--- config.mk ---
export PLATFORM = ihp-sg13g2
export DESIGN_NAME = mem_stage
export DESIGN_NICKNAME = d
export VERILOG_FILES = /design/src/rtl/mem_stage.sv
export SDC_FILE = /design/constraint.sdc
export NUM_CORES = 1
export LEC_CHECK = 0
export CORE_MARGIN = 20
export CORE_UTILIZATION = 60
export DETAILED_ROUTE_END_ITERATION = 6
export DONT_BUFFER_PORTS = 1
export PLACE_DENSITY = 0.86
export SLEW_MARGIN = 20
export SYNTH_ARGS = -nofsm -noshare
export SYNTH_HDL_FRONTEND = slang
export SYNTH_SLANG_ARGS = --single-unit
--- constraint.sdc ---
create_clock -name clock -period 3.87 [get_ports clock]
set_clock_uncertainty 0.15 [all_clocks]
set_input_delay 1.161 -clock clock [delete_from_list [all_inputs] [get_ports clock]]
set_output_delay 1.161 -clock clock [all_outputs]
set_load 0.1 [all_outputs]
--- src/rtl/mem_stage.sv ---
// Pipeline MEM stage: EX/MEM and MEM/WB registers plus a single-beat data bus master
// with byte-lane steering, load extension, misalignment detection and a bus timeout.
module mem_stage #(
  parameter int TIMEOUT = 16
) (
  input  logic        clock,
  input  logic        reset_n,
  input  logic        in_valid,
  input  logic [31:0] ex_result,
  input  logic [31:0] ex_result_2,
  input  logic        load_inst,
  input  logic        store_inst,
  input  logic [1:0]  ls_size,
  input  logic        ls_unsigned,
  input  logic [4:0]  dest_reg,
  input  logic        dest_reg_valid,
  output logic        stall,
  output logic [31:0] result_from_ex_mem,
  output logic        dmem_req,
  output logic        dmem_we,
  output logic [31:0] dmem_addr,
  output logic [3:0]  dmem_be,
  output logic [31:0] dmem_wdata,
  input  logic        dmem_ack,
  input  logic [31:0] dmem_rdata,
  output logic        wb_valid,
  output logic [31:0] wb_result,
  output logic [4:0]  wb_dest_reg,
  output logic        wb_dest_reg_valid,
  output logic        mem_err
);

  typedef enum logic {IDLE, BUSY} state_t;

  localparam logic [7:0] TMO_LAST = 8'(TIMEOUT - 1);

  state_t      state_reg;
  logic [7:0]  cnt_reg;

  logic        xm_valid_reg;
  logic [31:0] xm_result_reg;
  logic [31:0] xm_data_reg;
  logic        xm_load_reg;
  logic        xm_store_reg;
  logic [1:0]  xm_size_reg;
  logic        xm_unsigned_reg;
  logic [4:0]  xm_rd_reg;
  logic        xm_rd_valid_reg;

  logic [1:0]  lo;
  logic        is_byte, is_half, is_word;
  logic        misalign, mem_op, aligned_op, bad_op, timeout_hit, err_next;
  logic [3:0]  byte_be;
  logic [7:0]  rd_byte [4];
  logic [7:0]  load_b;
  logic [15:0] load_h;
  logic [31:0] load_val;
  logic [31:0] wb_result_next;

  assign lo      = xm_result_reg[1:0];
  assign is_byte = (xm_size_reg == 2'd0);
  assign is_half = (xm_size_reg == 2'd1);
  assign is_word = xm_size_reg[1];

  assign misalign    = (is_half & lo[0]) | (is_word & (lo != 2'b00));
  assign mem_op      = xm_valid_reg & (xm_load_reg | xm_store_reg);
  assign aligned_op  = mem_op & ~misalign;
  assign bad_op      = mem_op & misalign;
  // Counter holds the number of wait cycles already spent, including the IDLE one.
  assign timeout_hit = (state_reg == BUSY) && (cnt_reg == TMO_LAST) && !dmem_ack;
  assign err_next    = bad_op | timeout_hit;

  assign stall              = aligned_op & ~dmem_ack & ~timeout_hit;
  assign dmem_req           = aligned_op;
  assign dmem_we            = aligned_op & xm_store_reg;
  assign dmem_addr          = {xm_result_reg[31:2], 2'b00};
  assign result_from_ex_mem = xm_result_reg;

  for (genvar gi = 0; gi < 4; gi++) begin : g_lane
    assign byte_be[gi] = (lo == 2'(gi));
    assign rd_byte[gi] = dmem_rdata[8*gi +: 8];
  end

  always_comb begin
    dmem_be    = 4'b1111;
    dmem_wdata = xm_data_reg;
    if (is_byte) begin
      dmem_be    = byte_be;
      dmem_wdata = {4{xm_data_reg[7:0]}};
    end else if (is_half) begin
      dmem_be    = lo[1] ? 4'b1100 : 4'b0011;
      dmem_wdata = {2{xm_data_reg[15:0]}};
    end
  end

  assign load_b = rd_byte[lo];
  assign load_h = lo[1] ? dmem_rdata[31:16] : dmem_rdata[15:0];

  always_comb begin
    load_val = dmem_rdata;
    if (is_byte)
      load_val = {{24{~xm_unsigned_reg & load_b[7]}}, load_b};
    else if (is_half)
      load_val = {{16{~xm_unsigned_reg & load_h[15]}}, load_h};
  end

  assign wb_result_next = (xm_load_reg & aligned_op) ? load_val : xm_result_reg;

  always_ff @(posedge clock or negedge reset_n) begin
    if (!reset_n) begin
      state_reg <= IDLE;
      cnt_reg   <= 8'd0;
    end else begin
      case (state_reg)
        IDLE: if (aligned_op && !dmem_ack) begin
          state_reg <= BUSY;
          cnt_reg   <= 8'd1;
        end
        BUSY: if (dmem_ack || timeout_hit) begin
          state_reg <= IDLE;
          cnt_reg   <= 8'd0;
        end else begin
          cnt_reg <= cnt_reg + 8'd1;
        end
        default: begin
          state_reg <= IDLE;
          cnt_reg   <= 8'd0;
        end
      endcase
    end
  end

  always_ff @(posedge clock or negedge reset_n) begin
    if (!reset_n) begin
      xm_valid_reg      <= 1'b0;
      xm_result_reg     <= 32'd0;
      xm_data_reg       <= 32'd0;
      xm_load_reg       <= 1'b0;
      xm_store_reg      <= 1'b0;
      xm_size_reg       <= 2'd0;
      xm_unsigned_reg   <= 1'b0;
      xm_rd_reg         <= 5'd0;
      xm_rd_valid_reg   <= 1'b0;
      wb_valid          <= 1'b0;
      wb_result         <= 32'd0;
      wb_dest_reg       <= 5'd0;
      wb_dest_reg_valid <= 1'b0;
      mem_err           <= 1'b0;
    end else begin
      // A faulting op never stalls, so the error pulse lines up with its writeback.
      mem_err <= err_next;
      if (!stall) begin
        xm_valid_reg      <= in_valid;
        xm_result_reg     <= ex_result;
        xm_data_reg       <= ex_result_2;
        xm_load_reg       <= load_inst;
        xm_store_reg      <= store_inst;
        xm_size_reg       <= ls_size;
        xm_unsigned_reg   <= ls_unsigned;
        xm_rd_reg         <= dest_reg;
        xm_rd_valid_reg   <= dest_reg_valid;
        wb_valid          <= xm_valid_reg;
        wb_result         <= wb_result_next;
        wb_dest_reg       <= xm_rd_reg;
        wb_dest_reg_valid <= xm_valid_reg & xm_rd_valid_reg & ~err_next;
      end
    end
  end

endmodule

Word-level counts from Yosys, hierarchy flattened:

Cells that the tools add are included.

* register bits: 125
* bits in latches: 0
* RAM bits: 0
* memory bits (read-only): 0
* input bits: 111
* memories kept: 0

* $add $sub $neg: 1
* $mul: 0
* div/mod/pow operators: 0
* order comparisons: 1
* equal/unequal tests: 6
* shift operators: 0
* mux-type cells: 18
* bitwise logic cells: 23
* reductions and logical operators: 8

Operators by type and width (number)
* $mux 32: 5
* $mux 8: 4
* $bmux 8 s2: 1
* $mux 16: 1
* $pmux 8 s2: 1
* $and 1x1->1: 13
* $mux 4: 3
* $add 8x1->8 const B: 1
* $eq 8x4->1 const B: 1
* $not 1->1: 6
* $eq 2x1->1 const B: 2
* $eq 2x2->1 const B: 2
* $logic_not 2->1: 2
* $ge 3x3->1 const B: 1
* $logic_and 1x1->1: 3
* $not 2->3: 1
* $or 1x1->1: 3
* $mux 1: 2
* $ne 2x2->1 const B: 1
* $pmux 1 s2: 1
* $reduce_bool 2->1: 1
* $logic_not 1->1: 1
* $logic_or 1x1->1: 1

Longest topological paths before layout:

Gate-level depths: netlist of run 1.

* word-level depth: 8
* gate-level depth with buffers: 9
* mapped depth without buffers: 5

Least setup slack after synthesis of run 1:

No wires, ideal clock.

* path type: in2out
* start point: in dmem_ack
* end point: out stall
* arrival time: 1934 ps
* path slack: 625 ps
* stages: 7
* buffers on the path: 4
* cell sequence: nand2b_1 buf_4 nor4_2 a221oi_1 buf_4 buf_8 buf_4

* cells in the longest elaborated chain, start to end: 4
* elaborated cells on any way between the ends: 6

RTL lines
* start, declared: line 24 `input logic dmem_ack,`
* $logic_not 1->1: line 70 `assign timeout_hit = (state_reg == BUSY) && (cnt_reg == TMO_LAST) && !dmem_ack;`
* $logic_and 1x1->1: line 70
* $not 1->1: line 73 `assign stall = aligned_op & ~dmem_ack & ~timeout_hit;`
* $and 1x1->1 (*): line 73
* end, declared: line 17 `output logic stall,`

Mark *: on every way between the ends. The rest lies on a longest branch, timed or not.

Final worst setup path of run 1:

Ends and elaborated chain as after synthesis.

==> results of run 1 <==
-- through the flow --
stage / power, mW / util (%)
after floorplan: 2.862 / -
after global placement: 2.904 / 59.00
after detailed placement: 2.925 / 59.00
after CTS: 4.646 / 67.03
after global routing: 4.755 / 67.03
final: 4.631 / 67.03
-- cells by family (layout without fill, tap and decap cells) --
kind of cell           count (synthesis)  in the layout  share of synthesized area, %
other                                  1              2                       0.06205
AND/OR/NAND/NOR                      117            117                         8.827
AO/OA/AOI/OAI                        127            127                         11.99
flip-flops                           125            125                         52.36
multiplexers                         107            107                         16.60
XOR/XNOR                               1              1                        0.1241
buffers and inverters                118            147                         10.04
-- worst max-delay path, stage by stage --
cell and delay, ps:
nand2b_1 210, nor4_2 240, a221oi_1 120, buf_2 240
-- Yosys cell counts (all sizes together) --
| cell | number |
|---|---|
| nor2 | 6 |
| xor2 | 1 |
| nand3b | 1 |
| nor4 | 1 |
| a22oi | 2 |
| and4 | 3 |
| buf | 89 |
| tielo | 1 |
| a21o | 14 |
| and2 | 3 |
| and3 | 1 |
| or2 | 2 |
| a221oi | 35 |
| nor2b | 15 |
| dfrbpq | 125 |
| mux2 | 107 |
| a21oi | 27 |
| nand3 | 13 |
| o21ai | 49 |
| nor3 | 17 |
| nand2b | 10 |
| nand2 | 40 |
| nand4 | 5 |
| inv | 29 |
-- power by group through the flow --
stage / Combinational (mW) / Sequential [mW] / Clock (mW)
floorplan: 0.556 / 2.31 / 0
global placement: 0.432 / 2.47 / 0
detailed placement: 0.447 / 2.48 / 0
CTS: 0.449 / 2.47 / 1.73
global route: 0.482 / 2.48 / 1.79
finish: 0.452 / 2.47 / 1.71
-- worst paths after layout --
path,slack [ps],end,start
worst max-delay path,570,stall,dmem_ack
worst min-delay path,160,cnt_reg[3],cnt_reg[3]
worst max register to register,1140,xm_data_reg[16],result_from_ex_mem[0]
worst min register to register,160,cnt_reg[3],cnt_reg[3]
max in group asynchronous,2730,xm_data_reg[7],reset_n
min in group asynchronous,760,result_from_ex_mem[11],reset_n
-- final cells by class --
type	instances	share of cell area [%]
Clock buffer	49	11.85
Clock inverter	3	0.1286
Inverter	29	1.257
Multi-Input combinational cell	352	34.58
Sequential cell	125	48.23
Tie cell	2	0.1143
Timing Repair Buffer	66	3.844
-- metal layers --
metal	up-vias	wire length [um]	track usage [%]	share of wire [%]
Metal5	-	0	0	0
Metal4	0	862	0.05684	3.3
Metal3	169	11700	16.90	45
Metal2	2244	13590	27.78	52
Metal1	2227	-	-	-
==> flow_summary_export.csv, run 1 <==
group,metric,value,unit
final_layout,design_area,12700,um^2
global_routing,grt_max_degree,126,
flow_run,drv_cap,0,
sta,worst_slew_pin_slew,906.5,ps
setup_path,ff2ff_path_depth,10,
placement,gp_congestion,0.6243,
final_layout,drive_above_1_share,9.105,%
sta,period_minus_slack,3297,ps
floorplan,n_tap_cell,0,
placement,dpl-instance-area,11180,um^2
yosys,synth_seq_cells,125,
sta,finalSetupViolCount,0,
setup_path,required,2560,ps
pwr,clockPowerShare,37.0,%
global_routing,grt_overflow,0,
floorplan,core_area,18940,um^2
clock_tree,cts_resized,0,
status,outcome,"complete, but fails checks",
global_routing,antenna_found_initial,0,
clock_tree,cts.clk_slew.worst_paths,30,ps
yosys,synthCells,596,
clock_tree,clkLatencyLatePin,360,ps
routing,first_pass_iters,5,
floorplan,rows,36,
final_layout,register_area,6124,um^2
clock_tree,cts_root_buf,"buf_8",
clock_tree,htreeDepth,5,
floorplan,start_util,61.74,%
routing,antenna_left,0,
hold_path,min_delay_path_depth,2,
sta,report.final.hold_viol_count,0,
pwr,power.switching,1.352,mW
final_layout,n_antenna_cell,0,
clock_tree,clk_path_buf_depth,3,
floorplan,die_w,179.6,um
pwr,p_int,3.279,mW
yosys,yosysTopAreaCell,"dfrbpq_1",
routing,drtIter0Drc,404,
sta,min_period_over_period,85.19,%
status,violations,"max-fanout violations",
placement,place_hpwl,20.05,mm
routing,wl_per_cell,41.78,um
floorplan,die_y,179.6,um
yosys,syn_avg_cell_area,19.62,um^2
placement,post-place-ws,523.3,ps
routing,num_vias,4640,
floorplan,ios,254,
pwr,power_frac_seq,53.2,%
yosys,ys_seq_area_share,52.36,%
clock_tree,cts_tree,"built",
global_routing,grt_pass1_wl,37.87,mm
sta,slew_headroom,63.85,%
sta,tns,0,ps
final_layout,areaGrowthSynthToFinish,8.564,%
clock_tree,cts.sinks,125,
final_layout,fillers,841,
setup_path,end_kind,"primary output",
pwr,pwr-share-comb,9.8,%
pwr,irDropWorstVdd,4.867,mV
pwr,swShare,29.18,%
hold_path,hold_path_class,"register to register",
final_layout,layout_common_cells,"125 x dfrbpq_1, 107 x mux2_1, 64 x buf_1",
sta,drv_fanout,1,
clock_tree,numCtsBuffers,49,
setup_path,cp.arrival,1990,ps
setup_path,critPathKind,"input port to primary output",
yosys,synth_area_leaders,"dfrbpq_1 52%, mux2_1 17%, a221oi_1 4.3%, o21ai_1 3.8%, buf_1 3.5%",
setup_path,cp_max_fo,8,
sta,fmaxAchievable,303.3,MHz
clock_tree,postCtsSetupBuffers,0,
final_layout,finalNetCount,736,
final_layout,final_common_cell,"dfrbpq_1",
routing,viasPerCell,7.412,
pwr,cellLeakagePower,493.2,nW
final_layout,fin_cells,626,
routing,drc_errors,0,
floorplan,die_area,32260,um^2
global_routing,grt_pass1_vias,4723,
placement,io_buffer_count,0,
yosys,yosysWarnings,1,
routing,routed_wl,26.16,mm
yosys,synth_cell_types,32,
setup_path,startpoint_type,"input port",
sta,timing.hold.ws,157.1,ps
sta,maxSlewViolCount,0,
final_layout,multi_input_area,4391,um^2
yosys,syn_area,11700,um^2
pwr,cellPowerDensity,364.7,nW/um^2
clock_tree,holdBufCountCts,0,
global_routing,grt.total_usage,10.88,%
sta,rsz0062_at_grt,"false",
sta,worst_slack,573.1,ps
placement,place_inst,574,
yosys,synth_top_area_share,52.36,%
No activity file was read; power rests on OpenSTA's default activity.
==> run 2: changes to the inputs <==
CTS_BUF_LIST = sg13g2_buf_4   (was not set)
==> run 2 against run 1 <==
  * The run still ends with max-fanout violations unresolved
  * Routed wire length fell by 1.5%
  * Power fell by 20%
  * Non-clock buffer count did not move
  * Critical path depth did not move
  * Sequential cell count did not move
  * Clock power fell by 53%
  * Die area did not move
  * Maximum frequency rose by 0.35%
  * Worst hold slack improved by 3.1 ps
  * Critical path type unchanged
==> flow_summary_export.csv, run 2 (synthesis results as in run 1) <==
group,metric,value,unit
pwr,swShare,32.45,%
global_routing,grt_max_degree,126,
final_layout,areaGrowthSynthToFinish,1.784,%
sta,worst_slew_pin_slew,915.3,ps
pwr,cellLeakagePower,513.3,nW
clock_tree,cts_tree,"built",
final_layout,fillers,908,
sta,rsz0062_at_grt,"false",
setup_path,cp.arrival,1970,ps
clock_tree,clk_path_buf_depth,3,
pwr,power_frac_seq,66.2,%
global_routing,grt.total_usage,10.69,%
setup_path,startpoint_type,"input port",
status,violations,"max-fanout violations",
placement,gp_congestion,0.6243,
pwr,total_power,3.720,mW
floorplan,start_util,61.74,%
sta,slew_headroom,63.49,%
routing,viasPerCell,7.382,
routing,drc_errors,0,
clock_tree,numCtsBuffers,49,
floorplan,ios,254,
final_layout,layout_common_cells,"125 x dfrbpq_1, 107 x mux2_1, 64 x buf_1",
final_layout,final_common_cell,"dfrbpq_1",
clock_tree,cts_resized,0,
pwr,irDropWorstVdd,2.601,mV
sta,drv_fanout,1,
setup_path,end_kind,"primary output",
clock_tree,cts.clk_slew.worst_paths,40,ps
global_routing,grt_pass1_vias,4690,
status,outcome,"complete, but fails checks",
routing,routed_wl,25.77,mm
final_layout,design_area,11900,um^2
sta,report.final.hold_viol_count,0,
sta,period_minus_slack,3285,ps
floorplan,core_area,18940,um^2
flow_run,drv_cap,0,
placement,place_hpwl,20.05,mm
pwr,p_int,2.512,mW
final_layout,n_antenna_cell,0,
clock_tree,htreeDepth,5,
routing,first_pass_iters,4,
global_routing,grt_overflow,0,
clock_tree,holdBufCountCts,0,
floorplan,die_w,179.6,um
final_layout,register_area,6124,um^2
routing,drtIter0Drc,362,
pwr,clockPowerShare,21.7,%
final_layout,finalNetCount,736,
routing,num_vias,4621,
clock_tree,clkLatencyLatePin,380,ps
clock_tree,cts.sinks,125,
sta,fmaxAchievable,304.4,MHz
routing,wl_per_cell,41.17,um
hold_path,hold_path_class,"register to register",
pwr,pwr-share-comb,12.1,%
global_routing,grt_pass1_wl,37.50,mm
routing,antenna_left,0,
floorplan,rows,36,
setup_path,critPathKind,"input port to primary output",
floorplan,n_tap_cell,0,
sta,tns,0,ps
pwr,cellPowerDensity,312.5,nW/um^2
setup_path,cp_max_fo,8,
sta,finalSetupViolCount,0,
floorplan,die_y,179.6,um
clock_tree,cts_root_buf,"buf_4",
final_layout,drive_above_1_share,9.105,%
pwr,power.switching,1.207,mW
floorplan,die_area,32260,um^2
final_layout,multi_input_area,4391,um^2
global_routing,antenna_found_initial,0,
setup_path,required,2560,ps
clock_tree,postCtsSetupBuffers,0,
sta,min_period_over_period,84.89,%
placement,io_buffer_count,0,
sta,maxSlewViolCount,0,
placement,dpl-instance-area,11180,um^2
[run 2: changes by cell type in the layout (fill, tap and decap cells not counted)]
cell	before	now
buf_8	33	0
buf_4	1	50
buf_16	16	0
[run 2: per-layer routing]
| metal | up-vias | wire length, um | global-route usage (%) |
|---|---|---|---|
| Metal1 | 2225 | - | - |
| Metal2 | 2242 | 13510 | 26.86 |
| Metal4 | 6 | 679 | 0.05684 |
| Metal5 | - | 40 | 0 |
| Metal3 | 148 | 11550 | 16.97 |
[run 2: path summary, 6_finish.rpt]
check                                           start                      to  slack, ps  cells past startpoint
worst max-delay path                         dmem_ack                   stall        580                      4
worst min-delay path                       cnt_reg[3]              cnt_reg[3]        160                      2
worst max register to register  result_from_ex_mem[0]  result_from_ex_mem[30]       1160                     10
worst min register to register             cnt_reg[3]              cnt_reg[3]        160                      2
max in group asynchronous                     reset_n            wb_result[3]       2710                      0
min in group asynchronous                     reset_n  result_from_ex_mem[11]        740                      0
[run 2: per-stage QoR]
step,hold slack (ps),worst slack (ps),utilization (%),std cells
final,160.2,584.7,62.84,626
after global routing,184.3,516.0,62.84,626
after CTS,161.9,583.4,62.84,626
after detailed placement,151.2,523.3,59.00,574
after global placement,143.8,597.3,59.00,574
after floorplan,131.1,624.6,-,597
[run 2: final cells by class]
| class | count | share of cell area, % |
|---|---|---|
| clock inverters | 3 | 0.1372 |
| clock buffers | 49 | 5.975 |
| inverters | 29 | 1.341 |
| flip-flops and latches | 125 | 51.44 |
| repair buffers | 66 | 4.100 |
| multi-input cells | 352 | 36.88 |
| tie cells | 2 | 0.1219 |
[run 2: power by group through the flow]
stage | clock network, mW | registers, mW | logic, mW
2_1_floorplan | 0 | 2.31 | 0.556
3_3_place_gp | 0 | 2.47 | 0.432
3_5_place_dp | 0 | 2.48 | 0.447
4_1_cts | 0.815 | 2.46 | 0.449
5_1_grt | 0.878 | 2.48 | 0.482
6_report | 0.808 | 2.46 | 0.451
[run 2: critical path, stage by stage]
cell and delay [ps]:
nand2b_1 200, nor4_2 240, a221oi_1 130, buf_2 240
==> run 3: changes to the inputs <==
clock period = 3.1 ns   (was 3.87 ns; I/O delays follow)
==> run 3 against run 2 <==
  * The run still ends with max-fanout violations unresolved
  * Combinational power increased by 37%
  * Worst hold slack improved by 8.3 ps
  * Setup slack got worse by 270 ps
  * Via count increased by 2.4%
  * First-iteration DRC count increased by 7.7%
  * Power increased by 26%
  * Clock-buffer cell count unchanged
  * Highest routed layer is now Metal4
  * Die area unchanged
  * Critical path type unchanged
  * Routed wire length increased by 2.7%
==> flow_summary_export.csv, run 3 (synthesis results as in run 1) <==
group,metric,value,unit
sta,min_period_over_period,89.70,%
sta,drv_fanout,1,
clock_tree,cts_root_buf,"buf_4",
floorplan,n_tap_cell,0,
floorplan,start_util,61.74,%
routing,wl_metal3,11.83,mm
setup_path,cp_cell_sequence,"nand2b_1 > nor4_2 > a221oi_1 > buf_8",
floorplan,rows,36,
routing,drtIter0Drc,390,
final_layout,finalNetCount,758,
routing,wl_per_cell,40.85,um
global_routing,grt_pass1_wl,38.26,mm
floorplan,core_area,18940,um^2
setup_path,end_kind,"primary output",
setup_path,startpoint_type,"input port",
routing,num_vias,4734,
sta,report.final.hold_viol_count,0,
setup_path,r2r_slack,660,ps
sta,tns,0,ps
sta,finalSetupViolCount,0,
placement,gp_congestion,0.6219,
final_layout,final_common_cell,"dfrbpq_1",
routing,wl_metal2,13.74,mm
placement,post-place-ws,234.2,ps
global_routing,grt_max_degree,126,
setup_path,cp_max_fo,8,
setup_path,timing.rr.start,"xm_size_reg[1]",
clock_tree,holdBufCountCts,0,
clock_tree,cts.sinks,125,
floorplan,die_y,179.6,um
clock_tree,postCtsSetupBuffers,0,
hold_path,min_delay_path_depth,1,
floorplan,die_area,32260,um^2
placement,place_inst,596,
final_layout,layout_common_cells,"125 x dfrbpq_1, 107 x mux2_1, 81 x buf_1",
routing,wl_metal4,895,um
hold_path,holdPathEnd,"xm_data_reg[25]",
floorplan,die_w,179.6,um
global_routing,grt.total_usage,10.99,%
clock_tree,numCtsBuffers,49,
pwr,total_power,4.680,mW
setup_path,max_stage_delay,230,ps
setup_path,required,2020,ps
pwr,cellLeakagePower,502.8,nW
placement,io_buffer_count,0,
flow_run,drv_cap,0,
routing,viasPerCell,7.306,
pwr,cellPowerDensity,386.9,nW/um^2
sta,worst_slack,319.2,ps
hold_path,worstHoldStart,"xm_data_reg[25]",
routing,antenna_left,0,
global_routing,grt_pass1_vias,4814,
final_layout,n_antenna_cell,0,
setup_path,cp_slowest_cell,"nor4_2",
setup_path,critPathKind,"input port to primary output",
final_layout,design_area,12100,um^2
sta,timing.hold.ws,168.4,ps
routing,routed_wl,26.47,mm
clock_tree,htreeDepth,5,
setup_path,ff2ff_path_depth,11,
final_layout,fin_cells,648,
sta,worst_slew_pin_slew,879.5,ps
routing,drc_errors,0,
status,outcome,"complete, but fails checks",
global_routing,antenna_found_initial,0,
setup_path,rr_endpoint,"result_from_ex_mem[17]",
status,violations,"max-fanout violations",
sta,fmaxAchievable,359.6,MHz
clock_tree,cts_resized,0,
routing,first_pass_iters,4,
final_layout,utilization,63.86,%
hold_path,hold_path_class,"register to register",
sta,rsz0062_at_grt,"false",
clock_tree,cts_tree,"built",
final_layout,areaGrowthSynthToFinish,3.428,%
clock_tree,clk_path_buf_depth,3,
setup_path,cp.arrival,1700,ps
placement,place_hpwl,20.64,mm
placement,dpl-instance-area,11370,um^2
pwr,irDropWorstVdd,5.003,mV
sta,slew_headroom,64.92,%
final_layout,fillers,908,
global_routing,grt_overflow,0,
sta,period_minus_slack,2781,ps
clock_tree,cts.clk_slew.worst_paths,40,ps
floorplan,ios,254,
clock_tree,clkLatencyLatePin,390,ps
final_layout,drive_above_1_share,9.568,%
sta,maxSlewViolCount,0,
[run 3: power breakdown]
part           internal [mW]  switching [mW]  total, mW
Clock                  0.578           0.451       1.03
Combinational          0.201           0.418      0.619
Sequential              2.37           0.664       3.03
[run 3: critical path, delay by kind of cell]
kind            cells  cell delay, ps
compound gates      1             170
simple gates        2             430
buf+inv             1             160
[run 3: layout make-up]
cell class                 instances  area, um^2  share of cell area (%)
tie                                2       14.52                  0.1200
timing repair buffer              88       680.4                   5.625
clock buffer                      49       711.2                   5.880
sequential                       125        6124                   50.62
clock inverter                     3       16.33                  0.1350
multi-input combinational        352        4391                   36.30
inverter                          29       159.7                   1.320
[run 3: worst max path at each step]
stage / startpoint / endpoint / slack, ps
after floorplan: dmem_ack / stall / 320
after global placement: dmem_ack / wb_result[19] / 350
after detailed placement: dmem_ack / wb_result[19] / 230
after CTS: dmem_ack / stall / 320
after global routing: dmem_ack / stall / 230
final: dmem_ack / stall / 320
[run 3: routing by layer]
metal	part of all wire, %	up-vias	GRT usage, %
Metal5	0	-	0
Metal3	45	138	17.15
Metal1	-	2280	-
Metal4	3.4	0	0.4121
Metal2	52	2316	27.61
